--- src/rtl/tpm_pkg.sv ---
// Shared triple-ported-memory types.
// Used by the request queues and the memory-side blocks.
package tpm_pkg;

  localparam int TPM_ADDR_W = 12;
  localparam int TPM_DATA_W = 16;

  typedef struct packed {
    logic [TPM_ADDR_W-1:0] addr;
    logic [TPM_DATA_W-1:0] data;
    logic                  wen;
  } tpm_req_t;

endpackage

--- src/rtl/port_request_queue_if.sv ---
// Client-side valid/ready request channel.
// master drives requests; slave is the queue.
interface port_request_queue_if #(
  parameter int ADDR_W = 12,
  parameter int DATA_W = 16
) ();

  logic              req_valid;
  logic              req_ready;
  logic [ADDR_W-1:0] req_addr;
  logic [DATA_W-1:0] req_data;
  logic              req_wen;

  modport master (
    output req_valid,
    output req_addr,
    output req_data,
    output req_wen,
    input  req_ready
  );

  modport slave (
    input  req_valid,
    input  req_addr,
    input  req_data,
    input  req_wen,
    output req_ready
  );

endinterface

--- src/rtl/req_fifo_mem.sv ---
// Request storage: registered write port, combinational read.
// Storage is intentionally not reset.
module req_fifo_mem
  import tpm_pkg::*;
#(
  parameter int DEPTH = 4,
  parameter int PTR_W = $clog2(DEPTH)
) (
  input  logic             clk,
  input  logic             we,
  input  logic [PTR_W-1:0] wr_ptr,
  input  tpm_req_t         wr_data,
  input  logic [PTR_W-1:0] rd_ptr,
  output tpm_req_t         rd_data
);

  tpm_req_t mem [DEPTH];

  always_ff @(posedge clk) begin
    if (we) mem[wr_ptr] <= wr_data;
  end

  assign rd_data = mem[rd_ptr];

endmodule

--- src/rtl/port_request_queue.sv ---
// Per-port request FIFO in front of the triple-ported memory.
// Optional stats counters with REQ_QUEUE_STATS_EN.
module port_request_queue
  import tpm_pkg::*;
#(
  parameter int ADDR_W = TPM_ADDR_W,
  parameter int DATA_W = TPM_DATA_W,
  parameter int DEPTH  = 4,
  parameter int PTR_W  = $clog2(DEPTH)
) (
  input  logic              clk,
  input  logic              reset,
  port_request_queue_if.slave req,
  input  logic              flush,
  input  logic              freeze_inputs,
  output logic [ADDR_W-1:0] mem_addr,
  output logic [DATA_W-1:0] mem_data_in,
  output logic              mem_wen,
  output logic              mem_valid_in,
`ifdef REQ_QUEUE_STATS_EN
  output logic [15:0]       stall_cycles,
  output logic [PTR_W:0]    high_water,
`endif
  output logic [PTR_W:0]    occupancy
);

  logic [PTR_W-1:0] wr_ptr;
  logic [PTR_W-1:0] rd_ptr;
  logic [PTR_W:0]   count;
  logic             full;
  logic             empty;
  logic             push;
  logic             pop;
  tpm_req_t         wr_ent;
  tpm_req_t         head;
  tpm_req_t         last_head;
  tpm_req_t         sel;

  assign full  = (count == (PTR_W+1)'(DEPTH));
  assign empty = (count == '0);
  assign push  = req.req_valid && !full && !flush;
  assign pop   = !freeze_inputs && !empty && !flush;

  assign req.req_ready = !full;

  assign wr_ent.addr = req.req_addr;
  assign wr_ent.data = req.req_data;
  assign wr_ent.wen  = req.req_wen;

  req_fifo_mem #(
    .DEPTH (DEPTH),
    .PTR_W (PTR_W)
  ) u_mem (
    .clk     (clk),
    .we      (push),
    .wr_ptr  (wr_ptr),
    .wr_data (wr_ent),
    .rd_ptr  (rd_ptr),
    .rd_data (head)
  );

  always_ff @(posedge clk or posedge reset) begin
    if (reset) begin
      wr_ptr <= '0;
      rd_ptr <= '0;
      count  <= '0;
    end else if (flush) begin
      wr_ptr <= '0;
      rd_ptr <= '0;
      count  <= '0;
    end else begin
      if (push) wr_ptr <= wr_ptr + 1'b1;
      if (pop)  rd_ptr <= rd_ptr + 1'b1;
      count <= count + {{PTR_W{1'b0}}, push}
                     - {{PTR_W{1'b0}}, pop};
    end
  end

  // Keeps address/data steady on the port while empty
  always_ff @(posedge clk or posedge reset) begin
    if (reset)    last_head <= '0;
    else if (pop) last_head <= head;
  end

  assign sel          = empty ? last_head : head;
  assign mem_addr     = sel.addr;
  assign mem_data_in  = sel.data;
  assign mem_wen      = !empty && head.wen;
  assign mem_valid_in = !empty;
  assign occupancy    = count;

`ifdef REQ_QUEUE_STATS_EN
  always_ff @(posedge clk or posedge reset) begin
    if (reset) begin
      stall_cycles <= '0;
      high_water   <= '0;
    end else begin
      if (!empty && freeze_inputs &&
          stall_cycles != 16'hFFFF)
        stall_cycles <= stall_cycles + 16'd1;
      if (count > high_water)
        high_water <= count;
    end
  end
`endif

endmodule

--- src/flat_wrapper.sv ---
// flat-port wrapper written by rule: the top's interface ports become plain ports
module port_request_queue_flat import tpm_pkg::*;
#(
  parameter int ADDR_W = TPM_ADDR_W,
  parameter int DATA_W = TPM_DATA_W,
  parameter int DEPTH  = 4,
  parameter int PTR_W  = $clog2(DEPTH)
)
  (clk, reset, flush, freeze_inputs, mem_addr, mem_data_in, mem_wen, mem_valid_in, occupancy, req_req_valid, req_req_addr, req_req_data, req_req_wen, req_req_ready);
  port_request_queue_if #(.ADDR_W(ADDR_W), .DATA_W(DATA_W)) req_i ();
  input  logic clk;
  input  logic reset;
  input  logic flush;
  input  logic freeze_inputs;
  output logic [ADDR_W-1:0] mem_addr;
  output logic [DATA_W-1:0] mem_data_in;
  output logic mem_wen;
  output logic mem_valid_in;
  output logic [PTR_W:0] occupancy;
  input wire logic [$bits(req_i.req_valid)-1:0] req_req_valid;
  input wire logic [$bits(req_i.req_addr)-1:0] req_req_addr;
  input wire logic [$bits(req_i.req_data)-1:0] req_req_data;
  input wire logic [$bits(req_i.req_wen)-1:0] req_req_wen;
  output wire logic [$bits(req_i.req_ready)-1:0] req_req_ready;
  assign req_i.req_valid = req_req_valid;
  assign req_i.req_addr = req_req_addr;
  assign req_i.req_data = req_req_data;
  assign req_i.req_wen = req_req_wen;
  assign req_req_ready = req_i.req_ready;
  port_request_queue #(.ADDR_W(ADDR_W), .DATA_W(DATA_W), .DEPTH(DEPTH), .PTR_W(PTR_W)) u_core (.clk(clk), .reset(reset), .req(req_i), .flush(flush), .freeze_inputs(freeze_inputs), .mem_addr(mem_addr), .mem_data_in(mem_data_in), .mem_wen(mem_wen), .mem_valid_in(mem_valid_in), .occupancy(occupancy));
endmodule
--- config.mk ---
export PLATFORM = asap7
export DESIGN_NAME = port_request_queue_flat
export DESIGN_NICKNAME = d
export VERILOG_FILES = /design/src/rtl/tpm_pkg.sv /design/src/rtl/port_request_queue_if.sv /design/src/rtl/req_fifo_mem.sv /design/src/rtl/port_request_queue.sv /design/src/flat_wrapper.sv
export SDC_FILE = /design/constraint.sdc
export NUM_CORES = 1
export LEC_CHECK = 0
export ABC_AREA = 1
export BUFFER_PORTS_ARGS = -buffer_cell BUFx4_ASAP7_75t_R
export CAP_MARGIN = 15
export CORE_ASPECT_RATIO = 1.4
export CORE_MARGIN = 1
export CORE_UTILIZATION = 62
export CORNER = TC
export CTS_BUF_LIST = BUFx4_ASAP7_75t_R
export DETAILED_ROUTE_END_ITERATION = 7
export PLACE_DENSITY = 0.89
export SYNTH_ARGS = -nofsm -noshare
export SYNTH_HDL_FRONTEND = slang
export SYNTH_SLANG_ARGS = --single-unit
--- constraint.sdc ---
# times in ps, capacitances in fF
create_clock -name clk -period 480 [get_ports clk]
set_input_delay 96 -clock clk [delete_from_list [all_inputs] [get_ports clk]]
set_output_delay 96 -clock clk [all_outputs]
set_load 5 [all_outputs]
--- asap7_excerpts/config.mk ---
# Excerpt of asap7/config.mk
# The design's config.mk overrides what is set with ?=.
export DONT_USE_CELLS          = *x1p*_ASAP7* *xp*_ASAP7*
export DONT_USE_CELLS          += SDF* ICG*
export PLACE_DENSITY ?= 0.60
export MIN_ROUTING_LAYER       ?= M2
export MIN_CLK_ROUTING_LAYER   ?= M4
export MAX_ROUTING_LAYER       ?= M7
--- asap7_excerpts/tech.lef ---
# Excerpt of asap7/lef/asap7_tech_1x_201209.lef
LAYER M2
  TYPE ROUTING ;
  DIRECTION HORIZONTAL ;
  WIDTH 0.018 ;
  PITCH 0.045 0.036 ;
END M2
LAYER M3
  TYPE ROUTING ;
  DIRECTION VERTICAL ;
  PITCH 0.036 ;
  WIDTH 0.018 ;
END M3
LAYER M4
  TYPE ROUTING ;
  DIRECTION HORIZONTAL ;
  PITCH 0.048 ;
  WIDTH 0.024 ;
END M4
LAYER M5
  TYPE ROUTING ;
  DIRECTION VERTICAL ;
  PITCH 0.048 ;
  WIDTH 0.024 ;
END M5
LAYER M6
  TYPE ROUTING ;
  DIRECTION HORIZONTAL ;
  PITCH 0.064 ;
  WIDTH 0.032 ;
END M6
LAYER M7
  TYPE ROUTING ;
  DIRECTION VERTICAL ;
  PITCH 0.064 ;
  WIDTH 0.032 ;
  TYPE ROUTING ;
  DIRECTION VERTICAL ;
END M7
# Excerpt of asap7/lef/asap7sc7p5t_28_R_1x_220121a.lef
SITE asap7sc7p5t
  CLASS CORE ;
  SIZE 0.054 BY 0.270 ;
END asap7sc7p5t
--- asap7_excerpts/setRC.tcl ---
# Excerpt of asap7/setRC.tcl
# Resistance in kohm and capacitance in fF, per um of wire. Final timing uses extracted values instead.
set_layer_rc -layer M2 -resistance 4.62311E-02 -capacitance 1.84542E-01
set_layer_rc -layer M3 -resistance 3.63251E-02 -capacitance 1.53955E-01
set_layer_rc -layer M4 -resistance 2.03083E-02 -capacitance 1.89434E-01
set_layer_rc -layer M5 -resistance 1.93005E-02 -capacitance 1.71593E-01
set_layer_rc -layer M6 -resistance 1.18619E-02 -capacitance 1.76146E-01
set_layer_rc -layer M7 -resistance 1.25311E-02 -capacitance 1.47030E-01
set_wire_rc -signal -resistance 3.23151E-02 -capacitance 1.73323E-01
set_wire_rc -clock -resistance 5.13971E-02 -capacitance 1.44549E-01
--- asap7_excerpts/cells.lib ---
/* An excerpt, not the whole library; the values are those that the flow read. It holds, for a
   selection of cell families, the type with the most instances after synthesis of run 1. Some cells
   of the worst setup path after synthesis of run 1 are included. Delay tables are given for some
   arcs of that path, cut to the rows and columns near its slews and loads. Units and nominal
   conditions, the same in each file, are given once. Other cells, attributes and tables are
   omitted. */
/* asap7/lib/NLDM/asap7sc7p5t_INVBUF_RVT_TT_nldm_220122.lib.gz */
library (asap7sc7p5t_INVBUF_RVT_TT_nldm_211120) {
  delay_model : table_lookup;
  capacitive_load_unit (1,ff);
  leakage_power_unit : "1pW";
  time_unit : "1ps";
  voltage_unit : "1V";
  nom_temperature : 25;
  nom_voltage : 0.7;
  operating_conditions (PVT_0P7V_25C) {
    process : 1;
    temperature : 25;
    voltage : 0.7;
  }
  lu_table_template (delay_template_7x7_x1) {
    variable_1 : input_net_transition;
    variable_2 : total_output_net_capacitance;
  }
  cell (BUFx2_ASAP7_75t_R) {
    area : 0.0729;
    leakage_power () {
      value : 136.426;
    }
    pin (Y) {
      direction : output;
      function : "A";
    }
    pin (A) {
      direction : input;
      capacitance : 0.534279;
      rise_capacitance : 0.534279;
      fall_capacitance : 0.53423;
    }
  }
  cell (INVx1_ASAP7_75t_R) {
    area : 0.04374;
    leakage_power () {
      value : 51.1588;
    }
    pin (Y) {
      direction : output;
      function : "!A";
      timing () {
        related_pin : "A";
        timing_sense : negative_unate;
        timing_type : combinational;
        cell_fall (delay_template_7x7_x1) {
          index_1 ("10, 20, 40");
          index_2 ("1.44, 2.88");
          values ( \
            "10.1596, 14.8368", \
            "13.3743, 18.4017", \
            "17.8226, 24.5832" \
          );
        }
      }
    }
    pin (A) {
      direction : input;
      capacitance : 0.619928;
      rise_capacitance : 0.619928;
      fall_capacitance : 0.619647;
    }
  }
}
/* asap7/lib/NLDM/asap7sc7p5t_OA_RVT_TT_nldm_211120.lib.gz */
library (asap7sc7p5t_OA_RVT_TT_nldm_211120) {
  lu_table_template (delay_template_7x7_x1) {
    variable_1 : input_net_transition;
    variable_2 : total_output_net_capacitance;
  }
  cell (OAI21x1_ASAP7_75t_R) {
    area : 0.11664;
    leakage_power () {
      value : 140.085;
    }
    pin (Y) {
      direction : output;
      function : "(!A1 * !A2) + (!B)";
      timing () {
        related_pin : "A2";
        timing_sense : negative_unate;
        timing_type : combinational;
        cell_rise (delay_template_7x7_x1) {
          index_1 ("10, 20, 40");
          index_2 ("1.44, 2.88, 5.76");
          values ( \
            "14.5349, 20.1832, 31.3675", \
            "17.2087, 22.8561, 34.0502", \
            "21.4119, 27.9083, 39.3948" \
          );
        }
      }
    }
    pin (A1) {
      direction : input;
      capacitance : 1.1124;
      rise_capacitance : 1.1124;
      fall_capacitance : 1.09705;
    }
    pin (A2) {
      direction : input;
      capacitance : 0.952497;
      rise_capacitance : 0.952497;
      fall_capacitance : 0.952422;
    }
    pin (B) {
      direction : input;
      capacitance : 1.25069;
      rise_capacitance : 1.24855;
      fall_capacitance : 1.25069;
    }
  }
}
/* asap7/lib/NLDM/asap7sc7p5t_SEQ_RVT_TT_nldm_220123.lib */
library (asap7sc7p5t_SEQ_RVT_TT_nldm_220123) {
  lu_table_template (delay_template_7x7) {
    variable_1 : input_net_transition;
    variable_2 : total_output_net_capacitance;
  }
  cell (DFFASRHQNx1_ASAP7_75t_R) {
    area : 0.37908;
    pin (QN) {
      direction : output;
      function : "IQN";
      timing () {
        related_pin : "CLK";
        timing_sense : non_unate;
        timing_type : rising_edge;
        cell_rise (delay_template_7x7) {
          index_1 ("5, 10");
          index_2 ("2.88, 5.76, 11.52");
          values ( \
            "65.0016, 79.1087, 103.387", \
            "66.7304, 80.8384, 105.117" \
          );
        }
      }
    }
    pin (CLK) {
      direction : input;
      capacitance : 0.462899;
      rise_capacitance : 0.462899;
      fall_capacitance : 0.461096;
    }
    pin (D) {
      direction : input;
      capacitance : 0.561679;
      rise_capacitance : 0.561679;
      fall_capacitance : 0.558755;
    }
    pin (RESETN) {
      direction : input;
      capacitance : 0.73979;
      rise_capacitance : 0.73979;
      fall_capacitance : 0.737324;
    }
    pin (SETN) {
      direction : input;
      capacitance : 1.07945;
      rise_capacitance : 1.07724;
      fall_capacitance : 1.07945;
    }
    ff (IQN,IQNN) {
      clear : "!SETN";
      clocked_on : "CLK";
      next_state : "!D";
      preset : "!RESETN";
    }
  }
  cell (DFFHQNx1_ASAP7_75t_R) {
    area : 0.2916;
    leakage_power () {
      value : 229.737;
    }
    pin (QN) {
      direction : output;
      function : "IQN";
    }
    pin (CLK) {
      direction : input;
      capacitance : 0.474736;
      rise_capacitance : 0.474467;
      fall_capacitance : 0.474736;
    }
    pin (D) {
      direction : input;
      capacitance : 0.558822;
      rise_capacitance : 0.558822;
      fall_capacitance : 0.555706;
    }
    ff (IQN,IQNN) {
      clocked_on : "CLK";
      next_state : "!D";
    }
  }
}
/* asap7/lib/NLDM/asap7sc7p5t_SIMPLE_RVT_TT_nldm_211120.lib.gz */
library (asap7sc7p5t_SIMPLE_RVT_TT_nldm_211120) {
  lu_table_template (delay_template_7x7_x1) {
    variable_1 : input_net_transition;
    variable_2 : total_output_net_capacitance;
  }
  cell (AND2x2_ASAP7_75t_R) {
    area : 0.08748;
    pin (Y) {
      direction : output;
      function : "(A * B)";
      timing () {
        related_pin : "B";
        timing_sense : positive_unate;
        timing_type : combinational;
        cell_rise (delay_template_7x7_x1) {
          index_1 ("10, 20");
          index_2 ("1.44, 2.88");
          values ( \
            "21.042, 24.6474", \
            "24.0901, 27.6689" \
          );
        }
      }
    }
    pin (A) {
      direction : input;
      capacitance : 0.483326;
      rise_capacitance : 0.483326;
      fall_capacitance : 0.470103;
    }
    pin (B) {
      direction : input;
      capacitance : 0.526322;
      rise_capacitance : 0.526025;
      fall_capacitance : 0.526322;
    }
  }
  cell (NAND2x1_ASAP7_75t_R) {
    area : 0.08748;
    leakage_power () {
      value : 91.2355;
    }
    pin (Y) {
      direction : output;
      function : "(!A) + (!B)";
      timing () {
        related_pin : "A";
        timing_sense : negative_unate;
        timing_type : combinational;
        cell_rise (delay_template_7x7_x1) {
          index_1 ("5, 10, 20");
          index_2 ("0.72, 1.44, 2.88");
          values ( \
            "10.3771, 13.3413, 19.1228", \
            "12.0925, 15.154, 20.9162", \
            "15.7507, 18.7545, 24.5881" \
          );
        }
      }
    }
    pin (A) {
      direction : input;
      capacitance : 0.990183;
      rise_capacitance : 0.990183;
      fall_capacitance : 0.953971;
    }
    pin (B) {
      direction : input;
      capacitance : 0.990331;
      rise_capacitance : 0.988843;
      fall_capacitance : 0.990331;
    }
  }
  cell (NOR2x1_ASAP7_75t_R) {
    area : 0.08748;
    pin (Y) {
      direction : output;
      function : "(!A * !B)";
      timing () {
        related_pin : "B";
        timing_sense : negative_unate;
        timing_type : combinational;
        cell_fall (delay_template_7x7_x1) {
          index_1 ("40, 80");
          index_2 ("1.44, 2.88");
          values ( \
            "19.5744, 26.2043", \
            "25.9605, 35.1044" \
          );
        }
      }
    }
    pin (A) {
      direction : input;
      capacitance : 1.00136;
      rise_capacitance : 0.963743;
      fall_capacitance : 1.00136;
    }
    pin (B) {
      direction : input;
      capacitance : 1.01718;
      rise_capacitance : 1.01718;
      fall_capacitance : 1.01471;
    }
  }
}
The excerpt's cells in the synthesized netlist of run 1
- instances and area (library cell ; number ; area (um2)):
    OAI21x1 ; 151 ; 17.613
    INVx1 ; 132 ; 5.774
    DFFHQNx1 ; 116 ; 33.826
    NAND2x1 ; 99 ; 8.661
    BUFx2 ; 65 ; 4.738
    NOR2x1 ; 64 ; 5.599
    AND2x2 ; 59 ; 5.161
    DFFASRHQNx1 ; 35 ; 13.268
    types not in the excerpt (12) ; 223 ; 27.367
    all cells ; 944 ; 122.005

Slew, load and delay along the worst setup path after synthesis of run 1
No wires, ideal clock.
- kind: reg-to-reg
- launch clock arrival: 0.0 ps
- arcs (library cell ; pins ; transitions ; input slew (ps) ; load capacitance (fF) ; arc delay (ps)):
    DFFASRHQNx1 ; CLK to QN ; rise to rise ; 0.0 ; 5.89 ; 77.9
    NAND2x1 ; B to Y ; rise to fall ; 64.3 ; 1.90 ; 22.1
    OAI21x1 ; A2 to Y ; fall to rise ; 26.8 ; 3.54 ; 27.2
    NOR2x1 ; B to Y ; rise to fall ; 43.7 ; 2.77 ; 26.5
    BUFx3 ; A to Y ; fall to fall ; 28.9 ; 12.27 ; 38.2
    BUFx3 ; A to Y ; fall to fall ; 31.9 ; 12.11 ; 39.1
    AND2x2 ; A to Y ; fall to fall ; 31.6 ; 1.49 ; 29.4
    FAx1 ; CI to CON ; fall to rise ; 10.7 ; 0.62 ; 19.5
    INVx1 ; A to Y ; rise to fall ; 40.0 ; 1.51 ; 18.1
    NAND2x1 ; A to Y ; fall to rise ; 19.8 ; 0.53 ; 14.9
    AND2x2 ; B to Y ; rise to rise ; 14.1 ; 0.57 ; 20.1
    OA21x2 ; B to Y ; rise to rise ; 8.7 ; 0.56 ; 20.4
- data arrival time: 353.4 ps
- data required time: 461.2 ps
- slack: 107.8 ps

==> results of run 1 <==
[synth_stat cells]
cell type,instances,area [µm²]
OR2x2_ASAP7_75t_R,1,0.0875
AND3x1_ASAP7_75t_R,1,0.0875
BUFx2_ASAP7_75t_R,65,4.74
OAI22x1_ASAP7_75t_R,28,4.08
TIEHIx1_ASAP7_75t_R,1,0.0437
INVx1_ASAP7_75t_R,132,5.77
OA21x2_ASAP7_75t_R,2,0.204
NAND3x1_ASAP7_75t_R,58,9.30
AO21x1_ASAP7_75t_R,61,5.34
OR3x1_ASAP7_75t_R,3,0.262
NOR2x1_ASAP7_75t_R,64,5.60
DFFASRHQNx1_ASAP7_75t_R,35,13.3
XNOR2x2_ASAP7_75t_R,2,0.321
OAI21x1_ASAP7_75t_R,151,17.6
NAND2x1_ASAP7_75t_R,99,8.66
FAx1_ASAP7_75t_R,1,0.204
BUFx3_ASAP7_75t_R,5,0.437
AND2x2_ASAP7_75t_R,59,5.16
DFFHQNx1_ASAP7_75t_R,116,33.8
AOI21x1_ASAP7_75t_R,60,7.00
[per-stage QoR]
stage | hold slack [ps] | instance area (µm²) | setup WS (ps)
after detailed placement | 51.9 | 131 | 88.9
after global placement | 51.4 | 131 | 91.2
after floorplan | 49.4 | 123 | 108
final | 47.3 | 134 | 20.1
after global routing | 40.7 | 134 | 5.55
after CTS | 44.4 | 134 | 3.11
[cell type report]
class	instances	area (µm²)
Multi-Input combinational cell	590	63.9
Inverter	132	5.89
Fill cell	1039	60.8
Timing Repair inverter	1	0.0583
Tie cell	35	1.53
Timing Repair Buffer	89	9.11
Sequential cell	151	47.1
Clock inverter	12	0.802
Tap cell	122	3.56
Clock buffer	20	2.04
[how the worst max path moves through the flow]
stage	to	slack, ps	cells past startpoint
detailed placement	mem_data_in[2]	89	6
global placement	mem_data_in[2]	91	6
global route	mem_addr[9]	6	6
floorplan	u_core.occupancy[2]	108	11
finish	mem_data_in[13]	20	6
CTS	mem_data_in[2]	3	6
[state kept, by name, summed over array words and instances (netlist names)]
register	cells
u_core.u_mem.mem	116
u_core.wr_ptr	2
u_core.occupancy	3
u_core.rd_ptr	2
u_core.last_head	28
[cells by family (layout without fill, tap and decap cells)]
group                      count (synthesis)  in the layout  synth area share
adders and majority gates                  1              1           0.00167
other                                      1             35          0.000359
AOI/OAI and AO/OA                        302            302             0.281
and+or+nand+nor                          285            285             0.239
DFF                                      151            151             0.386
buffers and inverters                    202            254            0.0897
xor gates and xnor gates                   2              2           0.00263
[power by group through the flow]
| stage | logic [W] | clock network [W] | registers [W] |
|---|---|---|---|
| after global placement | 0.00117 | 0 | 0.000811 |
| after floorplan | 0.000960 | 0 | 0.000801 |
| after CTS | 0.00119 | 0.000216 | 0.000796 |
| after detailed placement | 0.00119 | 0 | 0.000814 |
| after global routing | 0.00124 | 0.000229 | 0.000806 |
| final | 0.00119 | 0.000217 | 0.000796 |
[routing by layer]
metal,wire length [µm],global-route usage
M5,63,0.0285
M3,1300,0.263
M6,0,0
M2,729,0.222
M7,0,0
M4,195,0.0259
[timing repair]
item,in CTS,in global routing
gates resized for setup,0,2
hold endpoints to repair,0,0
setup buffers,0,1
endpoints found under the setup margin,0,17
==> reports/metrics.cfg, run 1 <==
[die]
die_h_um=18.6
core_region_area_um2=195
floorplan.die_area_um2=258
initial_core_util=0.626
io_pins=68
rows=61
fp.dieW_um=13.9

[cts]
clk_root_buffer_cell=BUFx4_ASAP7_75t_R
worstSkewPairLatency_ps=77
h-tree-depth=4
cts_buffers=17
clock_sink_count=151
ctsHoldBuffers=0
worst_setup_hold_path_clk_slew_ps=23
clk_path_buf_depth=2
clock_tree_from_tritoncts=built

[worst_hold_path]
whs_path_depth=2
min_path_type=input port to flop
hold_path_end=u_core.occupancy[1]
holdCritStartpoint=flush

[synth]
synth.lib_cells_used.distinct=20
avgSynthCellArea_um2=0.129
synth_seq_cells=151
seq_area_frac_synth=0.386
netlist_instances=944
syn_area_um2=122
synth_warnings=1

[setup_path]
timing.critical_path.required_ps=384
end_kind=output pin
critPathMaxFanout=40
setup.worst_path.class=flop to output pin
crit_path_max_incr_delay_ps=91
timing.critical_path.cells=INVx5 > BUFx10 > AO21x1 > OAI22x1 > AOI21x1 > BUFx4
arrival_ps=364
reg2reg_depth=7
beginning_of_the_critical_path=u_core.rd_ptr[0]
regToRegEndpoint=u_core.u_mem.mem[0][22]
crit_slowest_cell=DFFASRHQNx1_ASAP7_75t_R
critPathLaunchType=flop
reg2reg_from=u_core.occupancy[1]
cpLargestDelayFamily=buffers and inverters
cp_num_buf_inv=3
regToRegSetupSlack_ps=148

[final_layout]
syn2layout_area_growth_pct=9.84
final-instance-count-excl-fill=1152
final_net_count=1052
num_antenna_cells=0
layout_commonest_cell=OAI21x1_ASAP7_75t_R
layout_common_cells=151 x OAI21x1_ASAP7_75t_R, 127 x INVx1_ASAP7_75t_R, 116 x DFFHQNx1_ASAP7_75t_R
fin_util=0.688
drive_gt1_frac=0.185

[power]
pwr-share-seq=0.362
worst_ir_drop_vdd_v=0.00562
power_report.internal_total_w=0.00123
netSwitchingPower_w=0.000966
netSwitchingFraction=0.439
post-layout-total-power_w=0.00220
p_comb_frac=0.539
static-leakage-power_nw=101
share_clk_of_total_power=0.099
power.density_cell_area_nw_per_um2=16400

[detailed_routing]
initialDrtViolationCount=118
drt_first_pass_iters=4
post_drt_via_cell_ratio=7.04
detail-route-antenna-nets=0
totalWireLength_um=2290
post_drt_wl_per_cell_um=1.99
vias=8109
drcViolationCount=0

[timing]
final-setup-viol-count=0
final.setup.tns_ps=0
post-route-period-util=0.958
hold_violations=0
rsz_0062_raised_after_global_routing=no
tightestPinTransition_ps=213
clock_skew_ps=5.89
timing.fmax_mhz=2170
fin_crit_ps=460
timing.max_slew.rel_slack=0.334
drv_slew=0

[global_routing]
grt_usage=0.112
global_route_wire_length_before_repair_um=3690
grt_start_max_net_pins=59
first_global_vias=7668
gr-total-overflow=0

[placed_design]
gp_congestion=0.542
placedCellCount=1118
number_of_buffer_cells_added_on_primary_ports=67
detailed_place_hpwl_um=1480

[status]
outcome=finished, final reports clean

[flow_run]
max_cap_violations=0

(Power assumes the default switching activity.)
==> run 2, diff against run 1 <==
--- a/config.mk
+++ b/config.mk
@@ -10,11 +10,11 @@
 export CAP_MARGIN = 15
 export CORE_ASPECT_RATIO = 1.4
 export CORE_MARGIN = 1
-export CORE_UTILIZATION = 62
+export CORE_UTILIZATION = 35
 export CORNER = TC
 export CTS_BUF_LIST = BUFx4_ASAP7_75t_R
 export DETAILED_ROUTE_END_ITERATION = 7
-export PLACE_DENSITY = 0.89
+export PLACE_DENSITY = 0.59
 export SYNTH_ARGS = -nofsm -noshare
 export SYNTH_HDL_FRONTEND = slang
 export SYNTH_SLANG_ARGS = --single-unit
==> run 2 against run 1 <==
Against the previous run:
- combinational power is essentially flat
- fmax is essentially flat
- cell count grew 3.4%
- sequential share of layout area shrank 0.34 points
- via count shrank 2.8%
==> reports/metrics.cfg, run 2 (same netlist as run 1, synthesis figures left out) <==
[worst_hold_path]
min_path_type=input port to flop
holdCritStartpoint=flush
whs_path_depth=2

[final_layout]
layout_common_cells=151 x OAI21x1_ASAP7_75t_R, 127 x INVx1_ASAP7_75t_R, 116 x DFFHQNx1_ASAP7_75t_R
fin_util=0.394
final.fill_count=1743
top_register=u_core.u_mem.mem
area_used_by_multi_input_combinational_logic_um2=63.9
final_net_count=1051
layout.area.seq_um2=47.1
num_antenna_cells=0
layout.cell_area.non_filler_um2=135
drive_gt1_frac=0.185
syn2layout_area_growth_pct=10.9
max_reg_flops=116
layout_commonest_cell=OAI21x1_ASAP7_75t_R

[setup_path]
critPathMaxFanout=29
beginning_of_the_critical_path=u_core.occupancy[1]
end_kind=output pin
arrival_ps=364
timing.critical_path.required_ps=384
setup.worst_path.class=flop to output pin
reg2reg_from=u_core.occupancy[1]
reg2reg_depth=7
critPathLaunchType=flop

[power]
static-leakage-power_nw=101
worst_ir_drop_vdd_v=0.00541
power.density_cell_area_nw_per_um2=16300

[detailed_routing]
detail-route-antenna-nets=0
totalWireLength_um=2540
initialDrtViolationCount=73
post_drt_via_cell_ratio=6.61
vias=7878
drcViolationCount=0
drt_first_pass_iters=4
post_drt_wl_per_cell_um=2.13

[cts]
clk_path_buf_depth=2
clock_sink_count=151
worstSkewPairLatency_ps=78
clk_root_buffer_cell=BUFx4_ASAP7_75t_R
h-tree-depth=4
ctsHoldBuffers=0
cts_buffers=17
worst_setup_hold_path_clk_slew_ps=24
clock_tree_from_tritoncts=built

[placed_design]
detailed_place_hpwl_um=1620
gp_congestion=0.530
cell_area_placed_um2=132
number_of_buffer_cells_added_on_primary_ports=67

[global_routing]
global_route_wire_length_before_repair_um=3960
first_global_vias=7296
grt_usage=0.0743
grt_start_max_net_pins=59
gr-total-overflow=0

[timing]
timing.max_slew.rel_slack=0.323
final-setup-viol-count=0
final.setup.tns_ps=0
post-route-period-util=0.957
clock_skew_ps=5.06
tightestPinTransition_ps=217
timing.fmax_mhz=2180
drv_slew=0
hold_violations=0
fin_crit_ps=460

[die]
initial_core_util=0.355
core_region_area_um2=344
rows=81
fp.dieW_um=17.8
floorplan.die_area_um2=428
die_h_um=24.1
io_pins=68

[status]
outcome=finished, final reports clean

[flow_run]
max_cap_violations=0

[run 2: cell types whose count changed in the layout (fill, tap and decap cells not counted)]
cell | before | now
INVx4_ASAP7_75t_R | 0 | 3
INVx2_ASAP7_75t_R | 12 | 8
BUFx4_ASAP7_75t_R | 87 | 88
INVx5_ASAP7_75t_R | 2 | 1
BUFx3_ASAP7_75t_R | 17 | 14
BUFx6f_ASAP7_75t_R | 4 | 8
BUFx10_ASAP7_75t_R | 1 | 0
[run 2: timing repair]
| item | CTS | global route |
|---|---|---|
| resized for setup | 0 | 2 |
| setup buffers | 0 | 0 |
| endpoints found under the setup margin | 0 | 13 |
[run 2: stage by stage]
stage	cells	power (W)	setup WS (ps)	hold slack (ps)
after floorplan	978	0.00176	108	49.4
after detailed placement	1159	0.00202	98.1	51.6
after global placement	1159	0.00201	101	51.1
after CTS	1191	0.00223	7.73	39.5
after global routing	1191	0.00230	-0.285	36.9
final	1191	0.00220	20.5	44.2
[run 2: path summary, 6_finish.rpt]
path                                            to  slack [ps]
hold reg to reg             u_core.u_mem.mem[0][0]          51
min in group asynchronous      u_core.last_head[5]          63
setup reg to reg           u_core.u_mem.mem[0][17]         121
hold / removal                 u_core.occupancy[1]          44
setup / recovery                       mem_addr[3]          20
max in group asynchronous         u_core.rd_ptr[0]         314
[run 2: critical path: stages, from the launching register on]
cell and delay (ps):
DFFASRHQNx1_ASAP7_75t_R 89, NAND2x1_ASAP7_75t_R 32, NOR2x1_ASAP7_75t_R 23, BUFx3_ASAP7_75t_R 46, AND2x2_ASAP7_75t_R 37, AOI21x1_ASAP7_75t_R 16, BUFx4_ASAP7_75t_R 34
[run 2: metal layers]
layer	track usage	up-vias	routed length, µm
M7	0	-	0
M6	0	0	0
M5	0.0256	0	78
M4	0.0171	58	135
M3	0.159	259	1340
M2	0.159	4422	984
M1	-	3139	-
[run 2: report_power, final]
part / switching, W / internal (W) / total (W)
sequential: 0.000100 / 0.000693 / 0.000794
combinational: 0.000728 / 0.000458 / 0.00119
clock: 0.000135 / 0.0000860 / 0.000221
total: 0.000964 / 0.00124 / 0.00220
[run 2: area by class of cell]
class	instances	share of cell area
tie	35	0.0113
tap	162	0.0349
clock buffer	21	0.0158
inverter	132	0.0435
multi-input combinational	590	0.472
timing repair buffer	89	0.0682
sequential	151	0.348
clock inverter	11	0.00582
==> run 3, diff against run 2 <==
--- a/config.mk
+++ b/config.mk
@@ -12,7 +12,6 @@
 export CORE_MARGIN = 1
 export CORE_UTILIZATION = 35
 export CORNER = TC
-export CTS_BUF_LIST = BUFx4_ASAP7_75t_R
 export DETAILED_ROUTE_END_ITERATION = 7
 export PLACE_DENSITY = 0.59
 export SYNTH_ARGS = -nofsm -noshare
==> run 3 against run 2 <==
Against the previous run:
- wire length barely moved
- fmax is essentially flat
- combinational power is essentially flat
- sequential share of layout area down 1.2 points
- non-clock buffer count unchanged
- first-iteration DRC count increased by 18%
- highest routed layer unchanged
==> reports/metrics.cfg, run 3 (same netlist as run 1, synthesis figures left out) <==
[final_layout]
max_reg_flops=116
top_register=u_core.u_mem.mem
fin_util=0.407
layout.cell_area.non_filler_um2=140
final_net_count=1051
num_antenna_cells=0
layout_common_cells=151 x OAI21x1_ASAP7_75t_R, 127 x INVx1_ASAP7_75t_R, 116 x DFFHQNx1_ASAP7_75t_R
syn2layout_area_growth_pct=14.7
drive_gt1_frac=0.185
layout_commonest_cell=OAI21x1_ASAP7_75t_R

[timing]
hold_violations=0
setup_slack_ps=20.9
timing.fmax_mhz=2180
fin_crit_ps=459
final.setup.tns_ps=0
drv_slew=0
final-setup-viol-count=0
timing.max_slew.rel_slack=0.323
post-route-period-util=0.956
rsz_0062_raised_after_global_routing=no
clock_skew_ps=5.44
tightestPinTransition_ps=217

[detailed_routing]
totalWireLength_um=2540
post_drt_wl_per_cell_um=2.13
vias=7789
detail-route-antenna-nets=0
drt_first_pass_iters=6
post_drt_via_cell_ratio=6.54
route.layer.m2.wl_um=986
top_layer=M5
m3_wirelength_um=1340
dr_wl_m4_um=135
drcViolationCount=0
initialDrtViolationCount=86

[die]
die_h_um=24.1
core_region_area_um2=344
rows=81
initial_core_util=0.355
fp.dieW_um=17.8
floorplan.die_area_um2=428
io_pins=68

[cts]
worst_setup_hold_path_clk_slew_ps=12
worstSkewPairLatency_ps=80
postCtsSetupBuffers=0
clock_sink_count=151
clk_root_buffer_cell=BUFx8_ASAP7_75t_R
cts_buffers=17
ctsHoldBuffers=0
clk_path_buf_depth=2
h-tree-depth=4
clock_tree_from_tritoncts=built

[global_routing]
gr-total-overflow=0
grt_start_max_net_pins=59
global_route_wire_length_before_repair_um=3980
first_global_vias=7292
grt_usage=0.0746

[power]
post-layout-total-power_w=0.00247
netSwitchingFraction=0.401
power.density_cell_area_nw_per_um2=17600
worst_ir_drop_vdd_v=0.00596
share_clk_of_total_power=0.196
p_comb_frac=0.480
static-leakage-power_nw=110
netSwitchingPower_w=0.000991
pwr-share-seq=0.324
power_report.internal_total_w=0.00148

[placed_design]
cell_area_placed_um2=132
pre_cts_slack_ps=98.1
gp_congestion=0.530
detailed_place_hpwl_um=1620
number_of_buffer_cells_added_on_primary_ports=67

[status]
outcome=finished, final reports clean

[flow_run]
max_cap_violations=0

[setup_path]
end_kind=output pin
timing.critical_path.required_ps=384
setup.worst_path.class=flop to output pin
reg2reg_from=u_core.occupancy[1]
arrival_ps=363
beginning_of_the_critical_path=u_core.rd_ptr[0]
critPathMaxFanout=23
critPathLaunchType=flop

[worst_hold_path]
holdCritStartpoint=flush
min_path_type=input port to flop

==> run 3: changes by cell type in the layout (fill, tap and decap cells not counted), sizes merged <==
| cell | previous run | this run |
|---|---|---|
| BUF | 110 | 118 |
| INV | 143 | 135 |
==> run 3: repair_timing <==
item	CTS	global route
setup endpoints to repair	0	1
gates resized for setup	0	1
endpoints found under the hold margin	0	0
==> run 3: cell type report <==
type,instances,area (µm²)
inverter,132,5.88
fill,1715,204
timing repair buffer,89,9.23
tap,162,4.72
multi-input combinational,590,63.9
clock inverter,3,0.248
tie,35,1.53
clock buffer,29,7.35
sequential,151,47.1
==> run 3: worst max-delay path, cell delays in order (launching register included) <==
cell and delay [ps]:
DFFASRHQNx1_ASAP7_75t_R 82, INVx4_ASAP7_75t_R 44, BUFx3_ASAP7_75t_R 50, NOR2x1_ASAP7_75t_R 22, OAI22x1_ASAP7_75t_R 24, AOI21x1_ASAP7_75t_R 17
BUFx4_ASAP7_75t_R 39
==> run 3: power groups by stage <==
stage	logic (W)	registers, W	clock network (W)
after floorplan	0.000960	0.000801	0
after global placement	0.00120	0.000811	0
after detailed placement	0.00120	0.000813	0
after CTS	0.00120	0.000802	0.000489
after global routing	0.00125	0.000812	0.000501
final	0.00118	0.000801	0.000483
==> run 3: metrics by stage <==
stage,cells,hold WS [ps]
final,1191,46.3
after global routing,1191,41.9
after CTS,1191,43.6
after detailed placement,1159,51.6
after global placement,1159,51.1
after floorplan,978,49.4
==> run 3: worst paths after layout <==
kind | endpoint | slack [ps] | depth (start not counted)
worst max-delay path | mem_addr[3] | 21 | 6
worst min-delay path | u_core.occupancy[1] | 46 | 2
worst max register to register | u_core.u_mem.mem[0][15] | 123 | 7
worst min register to register | u_core.u_mem.mem[0][0] | 52 | 1
max in group asynchronous | u_core.last_head[20] | 309 | 3
min in group asynchronous | u_core.last_head[5] | 65 | 2
==> run 3: layer usage <==
| layer | vias up | track usage |
|---|---|---|
| M1 | 3139 | - |
| M2 | 4354 | 0.161 |
| M3 | 238 | 0.158 |
| M4 | 58 | 0.0168 |
| M5 | 0 | 0.0262 |
| M6 | 0 | 0 |
| M7 | - | 0 |
